[src/rtl/alu_result_stage.sv]
`default_nettype none
// ============================================================================
// Module      : alu_result_stage
// Description : Two-entry, in-order result buffer between the ALU and the
//               register-file writeback. Each accepted ALU result (data byte,
//               destination index, write enable) is held until writeback
//               consumes it. The stage also owns the architectural carry flag
//               (fed back to the ALU as the ADDC carry-in) and the zero flag
//               of the most recently accepted result.
//
// Ports       : clk        - single clock, all state on the rising edge
//               reset      - synchronous, active-high reset
//               in_valid   - ALU result present this cycle
//               in_ready   - stage can accept a result (registered state only)
//               alu_out    - ALU result byte
//               alu_zero   - ALU zero flag
//               alu_cout   - ALU carry-out
//               carry_we   - instruction updates the carry flag
//               rd         - destination register index
//               rd_we      - instruction writes rd
//               carry_q    - architectural carry flag
//               zero_q     - zero flag of the last accepted result
//               out_valid  - head entry available to writeback
//               out_ready  - writeback consumes the head entry
//               out_data   - head entry data   (0 when empty)
//               out_rd     - head entry rd     (0 when empty)
//               out_we     - head entry we     (0 when empty)
//
// Option      : ALU_RESULT_FWD_EN - when defined, adds fwd_valid / fwd_rd /
//               fwd_data, presenting the youngest held entry that writes a
//               register so the operand stage can bypass from it.
//
// Revision    : 1.0 - initial release
// ============================================================================
module alu_result_stage (
    input  logic       clk,
    input  logic       reset,
    input  logic       in_valid,
    output logic       in_ready,
    input  logic [7:0] alu_out,
    input  logic       alu_zero,
    input  logic       alu_cout,
    input  logic       carry_we,
    input  logic [2:0] rd,
    input  logic       rd_we,
    output logic       carry_q,
    output logic       zero_q,
    output logic       out_valid,
    input  logic       out_ready,
    output logic [7:0] out_data,
    output logic [2:0] out_rd,
    output logic       out_we
`ifdef ALU_RESULT_FWD_EN
    ,
    output logic       fwd_valid,
    output logic [2:0] fwd_rd,
    output logic [7:0] fwd_data
`endif
);

    localparam logic [1:0] c_COUNT_EMPTY = 2'd0;
    localparam logic [1:0] c_COUNT_FULL  = 2'd2;

    // ------------------------------------------------------------------
    // Storage and bookkeeping
    // ------------------------------------------------------------------
    logic [7:0] r_data [2];
    logic [2:0] r_rd   [2];
    logic       r_we   [2];

    logic       r_wr_ptr;   // slot the next accepted result goes into
    logic       r_rd_ptr;   // slot of the oldest held result
    logic [1:0] r_count;    // number of held results, 0..2
    logic       r_carry;
    logic       r_zero;

    logic       w_push;
    logic       w_pop;
    logic       w_empty;
    logic [1:0] w_count_nxt;

    // Both handshakes depend only on registered occupancy, so there is no
    // combinational path from out_ready to in_ready nor from in_* to out_*.
    assign w_empty   = (r_count == c_COUNT_EMPTY);
    assign in_ready  = (r_count < c_COUNT_FULL);
    assign out_valid = !w_empty;

    assign w_push = in_valid && in_ready;
    assign w_pop  = out_valid && out_ready;

    // Push and pop together leave occupancy unchanged; the pointers still
    // advance, so at count 1 the freshly written slot becomes the head.
    always_comb begin
        w_count_nxt = r_count;
        case ({w_push, w_pop})
            2'b10:   w_count_nxt = r_count + 2'd1;
            2'b01:   w_count_nxt = r_count - 2'd1;
            default: w_count_nxt = r_count;
        endcase
    end

    always_ff @(posedge clk) begin
        if (reset) begin
            r_count  <= c_COUNT_EMPTY;
            r_wr_ptr <= 1'b0;
            r_rd_ptr <= 1'b0;
            r_carry  <= 1'b0;
            r_zero   <= 1'b0;
            for (int i = 0; i < 2; i++) begin
                r_data[i] <= 8'h00;
                r_rd[i]   <= 3'd0;
                r_we[i]   <= 1'b0;
            end
        end else begin
            if (w_push) begin
                r_data[r_wr_ptr] <= alu_out;
                r_rd[r_wr_ptr]   <= rd;
                r_we[r_wr_ptr]   <= rd_we;
                r_wr_ptr         <= ~r_wr_ptr;
                // Zero flag tracks every accepted result, even ones that
                // do not write a register (compares, tests).
                r_zero           <= alu_zero;
                if (carry_we) begin
                    r_carry <= alu_cout;
                end
            end
            if (w_pop) begin
                r_rd_ptr <= ~r_rd_ptr;
            end
            r_count <= w_count_nxt;
        end
    end

    assign carry_q = r_carry;
    assign zero_q  = r_zero;

    // ------------------------------------------------------------------
    // Head presentation: forced to zero when nothing is held so writeback
    // never sees stale slot contents.
    // ------------------------------------------------------------------
    always_comb begin
        out_data = 8'h00;
        out_rd   = 3'd0;
        out_we   = 1'b0;
        if (!w_empty) begin
            out_data = r_data[r_rd_ptr];
            out_rd   = r_rd[r_rd_ptr];
            out_we   = r_we[r_rd_ptr];
        end
    end

`ifdef ALU_RESULT_FWD_EN
    // ------------------------------------------------------------------
    // Forwarding: the youngest held entry always sits just behind the
    // write pointer. When two entries are held and the youngest does not
    // write a register, fall back to the older (head) entry.
    // ------------------------------------------------------------------
    logic w_young;
    assign w_young = ~r_wr_ptr;

    always_comb begin
        fwd_valid = 1'b0;
        fwd_rd    = 3'd0;
        fwd_data  = 8'h00;
        if (!w_empty && r_we[w_young]) begin
            fwd_valid = 1'b1;
            fwd_rd    = r_rd[w_young];
            fwd_data  = r_data[w_young];
        end else if ((r_count == c_COUNT_FULL) && r_we[r_rd_ptr]) begin
            fwd_valid = 1'b1;
            fwd_rd    = r_rd[r_rd_ptr];
            fwd_data  = r_data[r_rd_ptr];
        end
    end
`endif

endmodule
`default_nettype wire

[config.mk]
export PLATFORM = asap7
export DESIGN_NAME = alu_result_stage
export DESIGN_NICKNAME = d
export VERILOG_FILES = /design/src/rtl/alu_result_stage.sv
export SDC_FILE = /design/constraint.sdc
export NUM_CORES = 1
export LEC_CHECK = 0
export ABC_AREA = 1
export BUFFER_PORTS_ARGS = -buffer_cell BUFx2_ASAP7_75t_R
export CAP_MARGIN = 20
export CORE_ASPECT_RATIO = 0.8
export CORE_MARGIN = 1.5
export CORE_UTILIZATION = 51
export CORNER = TC
export DETAILED_ROUTE_END_ITERATION = 6
export PLACE_DENSITY = 0.78
export REMOVE_ABC_BUFFERS = 1
export SYNTH_ARGS = -nofsm -noshare
export SYNTH_HDL_FRONTEND = slang
export SYNTH_SLANG_ARGS = --single-unit
[constraint.sdc]
# times in ps, capacitances in fF
create_clock -name clk -period 180 [get_ports clk]
set_input_delay 9 -clock clk [delete_from_list [all_inputs] [get_ports clk]]
set_output_delay 9 -clock clk [all_outputs]
set_load 5 [all_outputs]
==> flow_metrics.tcl, run 1 <==
set metrics [dict create \
    place_congestion 0.509 \
    yosysUniqueCellTypes 19 \
    clock.fmax_ghz 4.36 \
    seq_area_frac_synth_pct 35.0 \
    drc 0 \
    dpl.hpwl_um 360 \
    wire_per_inst_um 1.64 \
    drv_slew 0 \
    cts.sinks 31 \
    start_util_pct 52.4 \
    synth_seq_cells 31 \
    violations "setup timing" \
    final_common_cell "BUFx2" \
    synth_top_area_share_pct 35.0 \
    comb_power_share_pct 34.5 \
    grt_max_degree 19 \
    p_per_area_mw_per_mm2 14400 \
    critPathRequiredTime_ps 171 \
    synthesis.instances 192 \
    worst-path-max-fanout 18 \
    holdWs_ps 1.69 \
    period_share_pct 128 \
    crit_type "flip-flop to output pin" \
    rsz0062_at_grt "true" \
    swShare_pct 32.9 \
    finalSetupTns_ps -1433 \
    cp-start-kind "flip-flop" \
    die_area_sq_um 103 \
    setup_viol 43 \
    insertion_delay_ps 50 \
    yosys_warnings 1 \
    wl_m4_um 33 \
    port_buffers 34 \
    intPower_w 0.000371 \
    fin_util_pct 77.7 \
    ir_drop_mv 6.18 \
    relSlewSlack_pct 80.9 \
    cts_made_buffers 5 \
    via_per_inst 5.80 \
    dieWidth_um 11.0 \
    drv_cap 0 \
    min_path_type "input pin to flip-flop" \
    clockBufferDepth 2 \
    rows 23 \
    cts-htree-levels 2 \
    cts_tree "built" \
    die_y_um 9.37 \
    first_iter_violations 21 \
    top_layer "M5" \
    power_frac_clock_pct 23.8 \
    dr_wl_m3_um 280 \
    worstPathArrival_ps 221 \
    fin_worst_skew_ps 3.51 \
    wl_m2_um 208 \
    via_count 1909 \
    num_io_pins 35 \
    syn_area_sq_um 25.8 \
    power_w 0.000553 \
    seq_power_share_pct 41.7 \
    drt_wl_total_um 539 \
    place_inst 279 \
    drive_gt1_share_pct 50.2 \
    overflow 0 \
    syn_avg_cell_area_sq_um 0.135 \
    antenna_cells 0 \
    clk_pin_slew_worst_paths_ps 30 \
    grtUsageTotal_pct 6.84 \
    core-area_sq_um 49.3 \
    layout_setup_ws_ps -49.5 \
    p_switching_w 0.000182 \
    worst_pin_slew_ps 61.0 \
    status "complete, but fails checks" \
    critPathCaptureType "output pin" \
    area_growth_pct 48.3 \
    num-nets-final 301 \
    finalHoldViolCount 0 \
    drt_first_pass_iters 3 \
    ant_nets 0 \
    synth.area.top_cells "DFFHQNx1 (35%), NAND3x1 (24%), NAND2x1 (9.1%)" \
    leakage_nw 36.2 \
    final_cell_mix "BUFx2 (62), INVx1 (31), DFFHQNx1 (31)" \
    grt_pass1_wl_um 909 \
    grt_pass1_vias 1989 \
    cts_root_buffer "BUFx2" \
    min_period_ps 230 \
    final_cells 329 \
    yosys.area.top_type "DFFHQNx1" \
]
[metrics by stage]
step,instance area (sq um),setup slack [ps]
finish,38.3,-49.5
global route,38.3,-57.5
CTS,37.3,-48.0
detailed placement,30.5,-10.0
global placement,30.5,-4.64
floorplan,24.3,-124
[cell families (layout without fill, tap and decap cells)]
group                  count (synthesis)  in the layout  share of synthesized area [%]
flip-flops                            31             31                           35.0
AO/OA/AOI/OAI                         36             36                           15.8
AND/OR/NAND/NOR                       77             77                           37.5
buffers and inverters                 48            139                           11.7
[worst max-delay path: stages (launching register included)]
cell	delay, ps
DFFHQNx1	62
BUFx6f	31
NAND2x1	11
OA211x2	40
BUFx6f	21
[what timing repair did]
item	CTS	global route
setup buffers	4	2
gates cloned	2	0
endpoints found under the setup margin	42	45
hold buffers	34	1
gates resized for setup	70	11
pin swaps	13	10
endpoints found under the hold margin	29	1
[worst paths after layout]
check | slack (ps) | cells past startpoint | end | from
hold / removal | 2 | 4 | r_rd[0][2] | rd[2]
setup reg to reg | -38 | 7 | r_data[0][1] | r_count[1]
setup / recovery | -50 | 4 | out_data[0] | flip-flop
hold reg to reg | 51 | 1 | r_data[1][6] | r_data[1][6]
[layout make-up]
| type | instances | area (sq um) |
|---|---|---|
| clock buffer | 8 | 0.714 |
| fill | 213 | 11.0 |
| multi-input combinational | 113 | 15.9 |
| inverter | 34 | 1.55 |
| tap | 46 | 1.34 |
| timing repair buffer | 97 | 9.75 |
| sequential | 31 | 9.04 |
[sequential cells by signal (all words and copies together), names as in the netlist, named ones only]
signal    flops
r_data       16
r_we          2
r_rd_ptr      1
carry_q       1
r_rd          6
r_wr_ptr      1
zero_q        1
r_count       2
[metal layers]
layer  vias to the layer above  global-route usage, %
M6                           0                      0
M1                         783                      -
M5                           0                   1.96
M7                           -                      0
M4                          19                   2.48
M2                        1044                   14.2
M3                          63                   14.4
[synth_stat cells, drive strengths merged]
master,count
NOR2,6
DFFHQN,31
BUF,14
AOI21,4
NAND2,28
AND2,3
INV,34
NAND3,39
AND3,1
AO21,4
OA211,12
OAI21,16
[power groups by stage]
stage / Clock (W) / Combinational (W) / Sequential [W]
final: 0.000132 / 0.000191 / 0.000231
after global routing: 0.000139 / 0.000198 / 0.000232
after CTS: 0.000133 / 0.000182 / 0.000230
after detailed placement: 0 / 0.000139 / 0.000239
after global placement: 0 / 0.000137 / 0.000239
after floorplan: 0 / 0.0000836 / 0.000244
Power figures use the tool's default switching activity.
==> inputs of run 2 (changes only) <==
--- a/config.mk
+++ b/config.mk
@@ -8,12 +8,15 @@
 export ABC_AREA = 1
 export BUFFER_PORTS_ARGS = -buffer_cell BUFx2_ASAP7_75t_R
 export CAP_MARGIN = 20
+export CELL_PAD_IN_SITES_DETAIL_PLACEMENT = 1
+export CELL_PAD_IN_SITES_GLOBAL_PLACEMENT = 1
 export CORE_ASPECT_RATIO = 0.8
 export CORE_MARGIN = 1.5
-export CORE_UTILIZATION = 51
+export CORE_UTILIZATION = 40
 export CORNER = TC
+export CTS_CLUSTER_SIZE = 30
 export DETAILED_ROUTE_END_ITERATION = 6
-export PLACE_DENSITY = 0.78
+export PLACE_DENSITY_LB_ADDON = 0.1
 export REMOVE_ABC_BUFFERS = 1
 export SYNTH_ARGS = -nofsm -noshare
 export SYNTH_HDL_FRONTEND = slang
==> run 2 against run 1 <==
The run still ends with setup timing unresolved. Power decreased by 6.7%. First-iteration DRC count increased by 120%. Sequential share of layout area increased by 0.32 points. Via count decreased by 4.2%. Clock skew decreased by 0.49 ps. Register-to-register slack improved by 20 ps. Die area increased by 19%. Non-clock buffer count decreased by 17. Final cell count decreased by 4.0%. Critical endpoint is now out_data[4]. Largest cell class unchanged. Highest routed layer unchanged.
==> flow_metrics.tcl, run 2 (same netlist as run 1, synthesis figures left out) <==
set metrics [dict create \
    grt_pass1_vias 1875 \
    busiest_layer "M2" \
    largestRegisters "r_data x16, r_rd x6" \
    ir_drop_mv 3.45 \
    drv_cap 0 \
    fillers 445 \
    clk_pin_slew_worst_paths_ps 28 \
    fin_worst_skew_ps 3.02 \
    critPathRequiredTime_ps 171 \
    largest_reg_flops 16 \
    violations "setup timing" \
    insertion_delay_ps 50 \
    cts_root_buffer "BUFx2" \
    relSlewSlack_pct 84.3 \
    cts-htree-levels 2 \
    clock.fmax_ghz 4.41 \
    drt_first_pass_iters 2 \
    crit_type "flip-flop to output pin" \
    register_area_sq_um 9.04 \
    grt_max_degree 19 \
    cts.sinks 31 \
    wl_m4_um 39 \
    final_common_cell "BUFx2" \
    grtUsagem3_pct 11.7 \
    drt_wl_total_um 573 \
    place_congestion 0.535 \
    die_y_um 10.2 \
    wire_per_inst_um 1.81 \
    drv_slew 0 \
    period_share_pct 126 \
    critPathTopFamily "flip-flops" \
    clockBufferDepth 2 \
    cp_cell_sequence "BUFx6f, NAND2x1, OA211x2, BUFx6f" \
    via_count 1829 \
    worst-path-max-fanout 9 \
    grtUsageTotal_pct 5.93 \
    finalSetupTns_ps -934 \
    die_area_sq_um 122 \
    fin_util_pct 60.1 \
    via_per_inst 5.79 \
    cp-start-kind "flip-flop" \
    rows 26 \
    cts_made_buffers 5 \
    setup_viol 42 \
    grt_use_m2_pct 12.9 \
    min_path_type "input pin to flip-flop" \
    finalHoldViolCount 0 \
    dr_wl_m3_um 282 \
    leakage_nw 35.1 \
    crit_path_top_delay_cell "DFFHQNx1" \
    port_buffers 34 \
    drive_gt1_share_pct 48.5 \
    status "complete, but fails checks" \
    final_cell_mix "BUFx2 (48), INVx1 (31), DFFHQNx1 (31)" \
    num-nets-final 284 \
    dpl.hpwl_um 404 \
    drc 0 \
    critPathCaptureType "output pin" \
    ant_nets 0 \
    antenna_cells 0 \
    m4_usage_pct 2.33 \
    layout_setup_ws_ps -46.5 \
    final_cells 316 \
    worst_path_most_repeated_cell "BUFx6f" \
    min_period_ps 227 \
    cp_slowest_stage_delay_ps 66 \
    area_growth_pct 46.3 \
    p_per_area_mw_per_mm2 13700 \
    worst_pin_slew_ps 50.1 \
    multiInputGateArea_sq_um 16.7 \
    top_register "r_data" \
    stdcell_area_sq_um 37.8 \
    rsz0062_at_grt "true" \
    cp_num_buf_inv 2 \
    dieWidth_um 12.0 \
    placed_area_sq_um 30.7 \
    num_io_pins 35 \
    place_inst 284 \
    wl_m2_um 233 \
    cts_tree "built" \
    core-area_sq_um 62.9 \
    overflow 0 \
    worstPathArrival_ps 218 \
    first_iter_violations 46 \
    grt_pass1_wl_um 920 \
    start_util_pct 41.1 \
]
[run 2: cell types whose count changed in the layout (fill, tap and decap cells not counted), sizes merged]
cell,before,now
BUF,105,86
[run 2: worst register-to-register path, delay by kind of cell (launching register included)]
| family | cells | stage delay (ps) |
|---|---|---|
| buf+inv | 2 | 56 |
| flops | 1 | 60 |
| simple gates | 4 | 80 |
[run 2: area by class of cell]
| cell class | instances | area share, % |
|---|---|---|
| repair buffers | 80 | 22.8 |
| flip-flops and latches | 31 | 23.9 |
| well taps | 52 | 4.01 |
| inverters | 34 | 4.09 |
| multi-input cells | 113 | 44.1 |
| clock buffers | 6 | 1.16 |
[run 2: power breakdown]
part           switching (W)  internal (W)
clock network      0.0000647     0.0000339
registers         0.00000994      0.000221
logic               0.000104     0.0000833
[run 2: routing by layer]
| metal | vias up | share of wire [%] |
|---|---|---|
| M4 | 22 | 6.8 |
| M7 | - | 0 |
| M6 | 0 | 0 |
| M2 | 998 | 41 |
| M1 | 739 | - |
| M5 | 0 | 3.1 |
| M3 | 70 | 49 |
[run 2: through the flow]
step                      setup WS, ps  hold slack (ps)  power, W
after floorplan                   -124             13.6  0.000327
after global placement           -9.39             31.6  0.000378
after detailed placement         -14.4             32.3  0.000380
after CTS                        -48.0            0.534  0.000506
after global routing             -55.5            0.867  0.000533
final                            -46.5             1.57  0.000516
[run 2: path summary, 6_finish.rpt]
path,from,to,slack [ps],depth (start not counted)
hold reg to reg,r_rd[1][0],r_rd[1][0],51,1
setup / recovery,flip-flop,out_data[4],-47,4
setup reg to reg,r_count[1],r_rd[0][2],-18,6
hold / removal,rd[2],r_rd[1][2],2,4
[run 2: what timing repair did]
action	4_1_cts	5_1_grt
endpoints found under the setup margin	43	43
cloned	1	1
resized for setup	64	13
hold buffers	20	1
pin swaps	5	2
hold endpoints to repair	29	1
setup buffers	2	2
==> inputs of run 3 (changes only) <==
==> constraint.sdc (replaced) <==
# times in ps, capacitances in fF
create_clock -name clk -period 180 [get_ports clk]
set_input_delay 9 -clock clk [delete_from_list [all_inputs] [get_ports clk]]
set_output_delay 9 -clock clk [all_outputs]
set_load 0.5 [all_outputs]
==> run 3 against run 2 <==
The flow still finishes with violations (setup timing). Clock skew grew 0.74 ps. Die area is the same. Clock power grew 28%. Critical path type unchanged. Critical endpoint is now out_data[6]. Sequential power is essentially flat. Sequential share of layout area shrank 0.51 points. Power grew 2.9%. Final cell count grew 6.6%. Critical path depth is the same. Via count grew 7.4%.
==> flow_metrics.tcl, run 3 (same netlist as run 1, synthesis figures left out) <==
set metrics [dict create \
    fillers 452 \
    power_w 0.000531 \
    fin_worst_skew_ps 3.76 \
    final_common_cell "BUFx2" \
    via_per_inst 5.83 \
    comb_power_share_pct 32.8 \
    violations "setup timing" \
    fin_util_pct 61.4 \
    setup_viol 42 \
    power_frac_clock_pct 23.8 \
    wire_per_inst_um 1.76 \
    cp-start-kind "flip-flop" \
    critPathCaptureType "output pin" \
    drc 0 \
    crit_type "flip-flop to output pin" \
    ir_drop_mv 3.10 \
    rows 26 \
    rsz0062_at_grt "true" \
    drive_gt1_share_pct 52.3 \
    drt_wl_total_um 592 \
    relSlewSlack_pct 79.6 \
    core-area_sq_um 62.9 \
    grt_pass1_wl_um 976 \
    seq_power_share_pct 43.4 \
    clock.fmax_ghz 4.45 \
    min_period_ps 225 \
    placed_area_sq_um 30.5 \
    dieWidth_um 12.0 \
    drv_cap 0 \
    swShare_pct 32.7 \
    critPathRequiredTime_ps 171 \
    clockBufferDepth 2 \
    finalHoldViolCount 0 \
    insertion_delay_ps 52 \
    cts.sinks 31 \
    overflow 0 \
    worst-path-max-fanout 24 \
    cts_tree "built" \
    status "complete, but fails checks" \
    grt_max_degree 25 \
    grt_pass1_vias 1997 \
    holdWs_ps 4.39 \
    intPower_w 0.000358 \
    num-nets-final 303 \
    top_register "r_data" \
    antenna_cells 0 \
    largest_reg_flops 16 \
    dr_wl_m3_um 300 \
    final_cell_mix "BUFx2 (64), DFFHQNx1 (31), INVx1 (30)" \
    first_iter_violations 37 \
    p_per_area_mw_per_mm2 13700 \
    port_buffers 34 \
    finalSetupTns_ps -860 \
    dpl.hpwl_um 406 \
    period_share_pct 125 \
    area_growth_pct 49.5 \
    worstPathArrival_ps 216 \
    clk_pin_slew_worst_paths_ps 30 \
    p_switching_w 0.000174 \
    leakage_nw 34.9 \
    layout_setup_ws_ps -44.6 \
    die_y_um 10.2 \
    cts-htree-levels 2 \
    drt_first_pass_iters 2 \
    die_area_sq_um 122 \
    ant_nets 0 \
    num_io_pins 35 \
    cts_root_buffer "BUFx2" \
    cts_made_buffers 5 \
    min_path_type "input pin to flip-flop" \
    start_util_pct 41.1 \
    grtUsageTotal_pct 6.33 \
    stdcell_area_sq_um 38.6 \
    largestRegisters "r_data x16, r_rd x6" \
    register_area_sq_um 9.04 \
    via_count 1964 \
    drv_slew 0 \
    place_congestion 0.533 \
    worst_pin_slew_ps 65.3 \
    wl_m4_um 36 \
    wl_m2_um 230 \
    multiInputGateArea_sq_um 16.5 \
]
run 3: cell count changes in the layout (fill, tap and decap cells not counted), sizes merged:
cell / change
BUF: +21
run 3: worst max-delay path, cell delays in order (launching register included):
cell and delay (ps):
DFFHQNx1 59, BUFx10 32, NAND2x1 12, OA211x2 38
BUFx3 18
run 3: area by class of cell:
cell class	count	share of cell area [%]
inverters	34	4.04
multi-input cells	113	42.6
well taps	52	3.92
clock buffers	8	1.74
flip-flops and latches	31	23.4
repair buffers	99	24.3
run 3: per-layer routing:
layer  GRT usage, %  share of wire, %  vias to the layer above
M2             13.1                39                     1088
M7                0                 0                        -
M6                0                 0                        0
M4             2.11               6.1                       24
M5             2.54               4.1                        0
M1                -                 -                      782
M3             13.0                51                       70
run 3: power by group through the flow:
stage | Sequential (W) | Clock, W | Combinational (W)
after global routing | 0.000231 | 0.000135 | 0.000182
after detailed placement | 0.000239 | 0 | 0.000125
after CTS | 0.000230 | 0.000126 | 0.000166
after floorplan | 0.000243 | 0 | 0.0000696
after global placement | 0.000239 | 0 | 0.000123
final | 0.000230 | 0.000126 | 0.000174
run 3: path summary, 6_finish.rpt:
check             startpoint      endpoint  slack [ps]  depth (start not counted)
hold reg to reg   r_rd[1][2]    r_rd[1][2]          51                          1
setup / recovery   flip-flop   out_data[6]         -45                          4
setup reg to reg    r_wr_ptr  r_data[1][7]         -16                          4
hold / removal      in_valid       carry_q           4                          4
run 3: metrics by stage:
step                      cells  setup WS [ps]
after floorplan             178           -124
after global placement      282          -8.04
after CTS                   335          -46.1
final                       337          -44.6
after global routing        337          -53.5
after detailed placement    282          -10.7
run 3: timing repair:
item	4_1_cts	5_1_grt
pin swaps	18	11
endpoints found under the setup margin	41	45
setup buffers	6	1
gates resized for setup	48	13
cloned	2	0
hold buffers	37	1
endpoints found under the hold margin	29	1
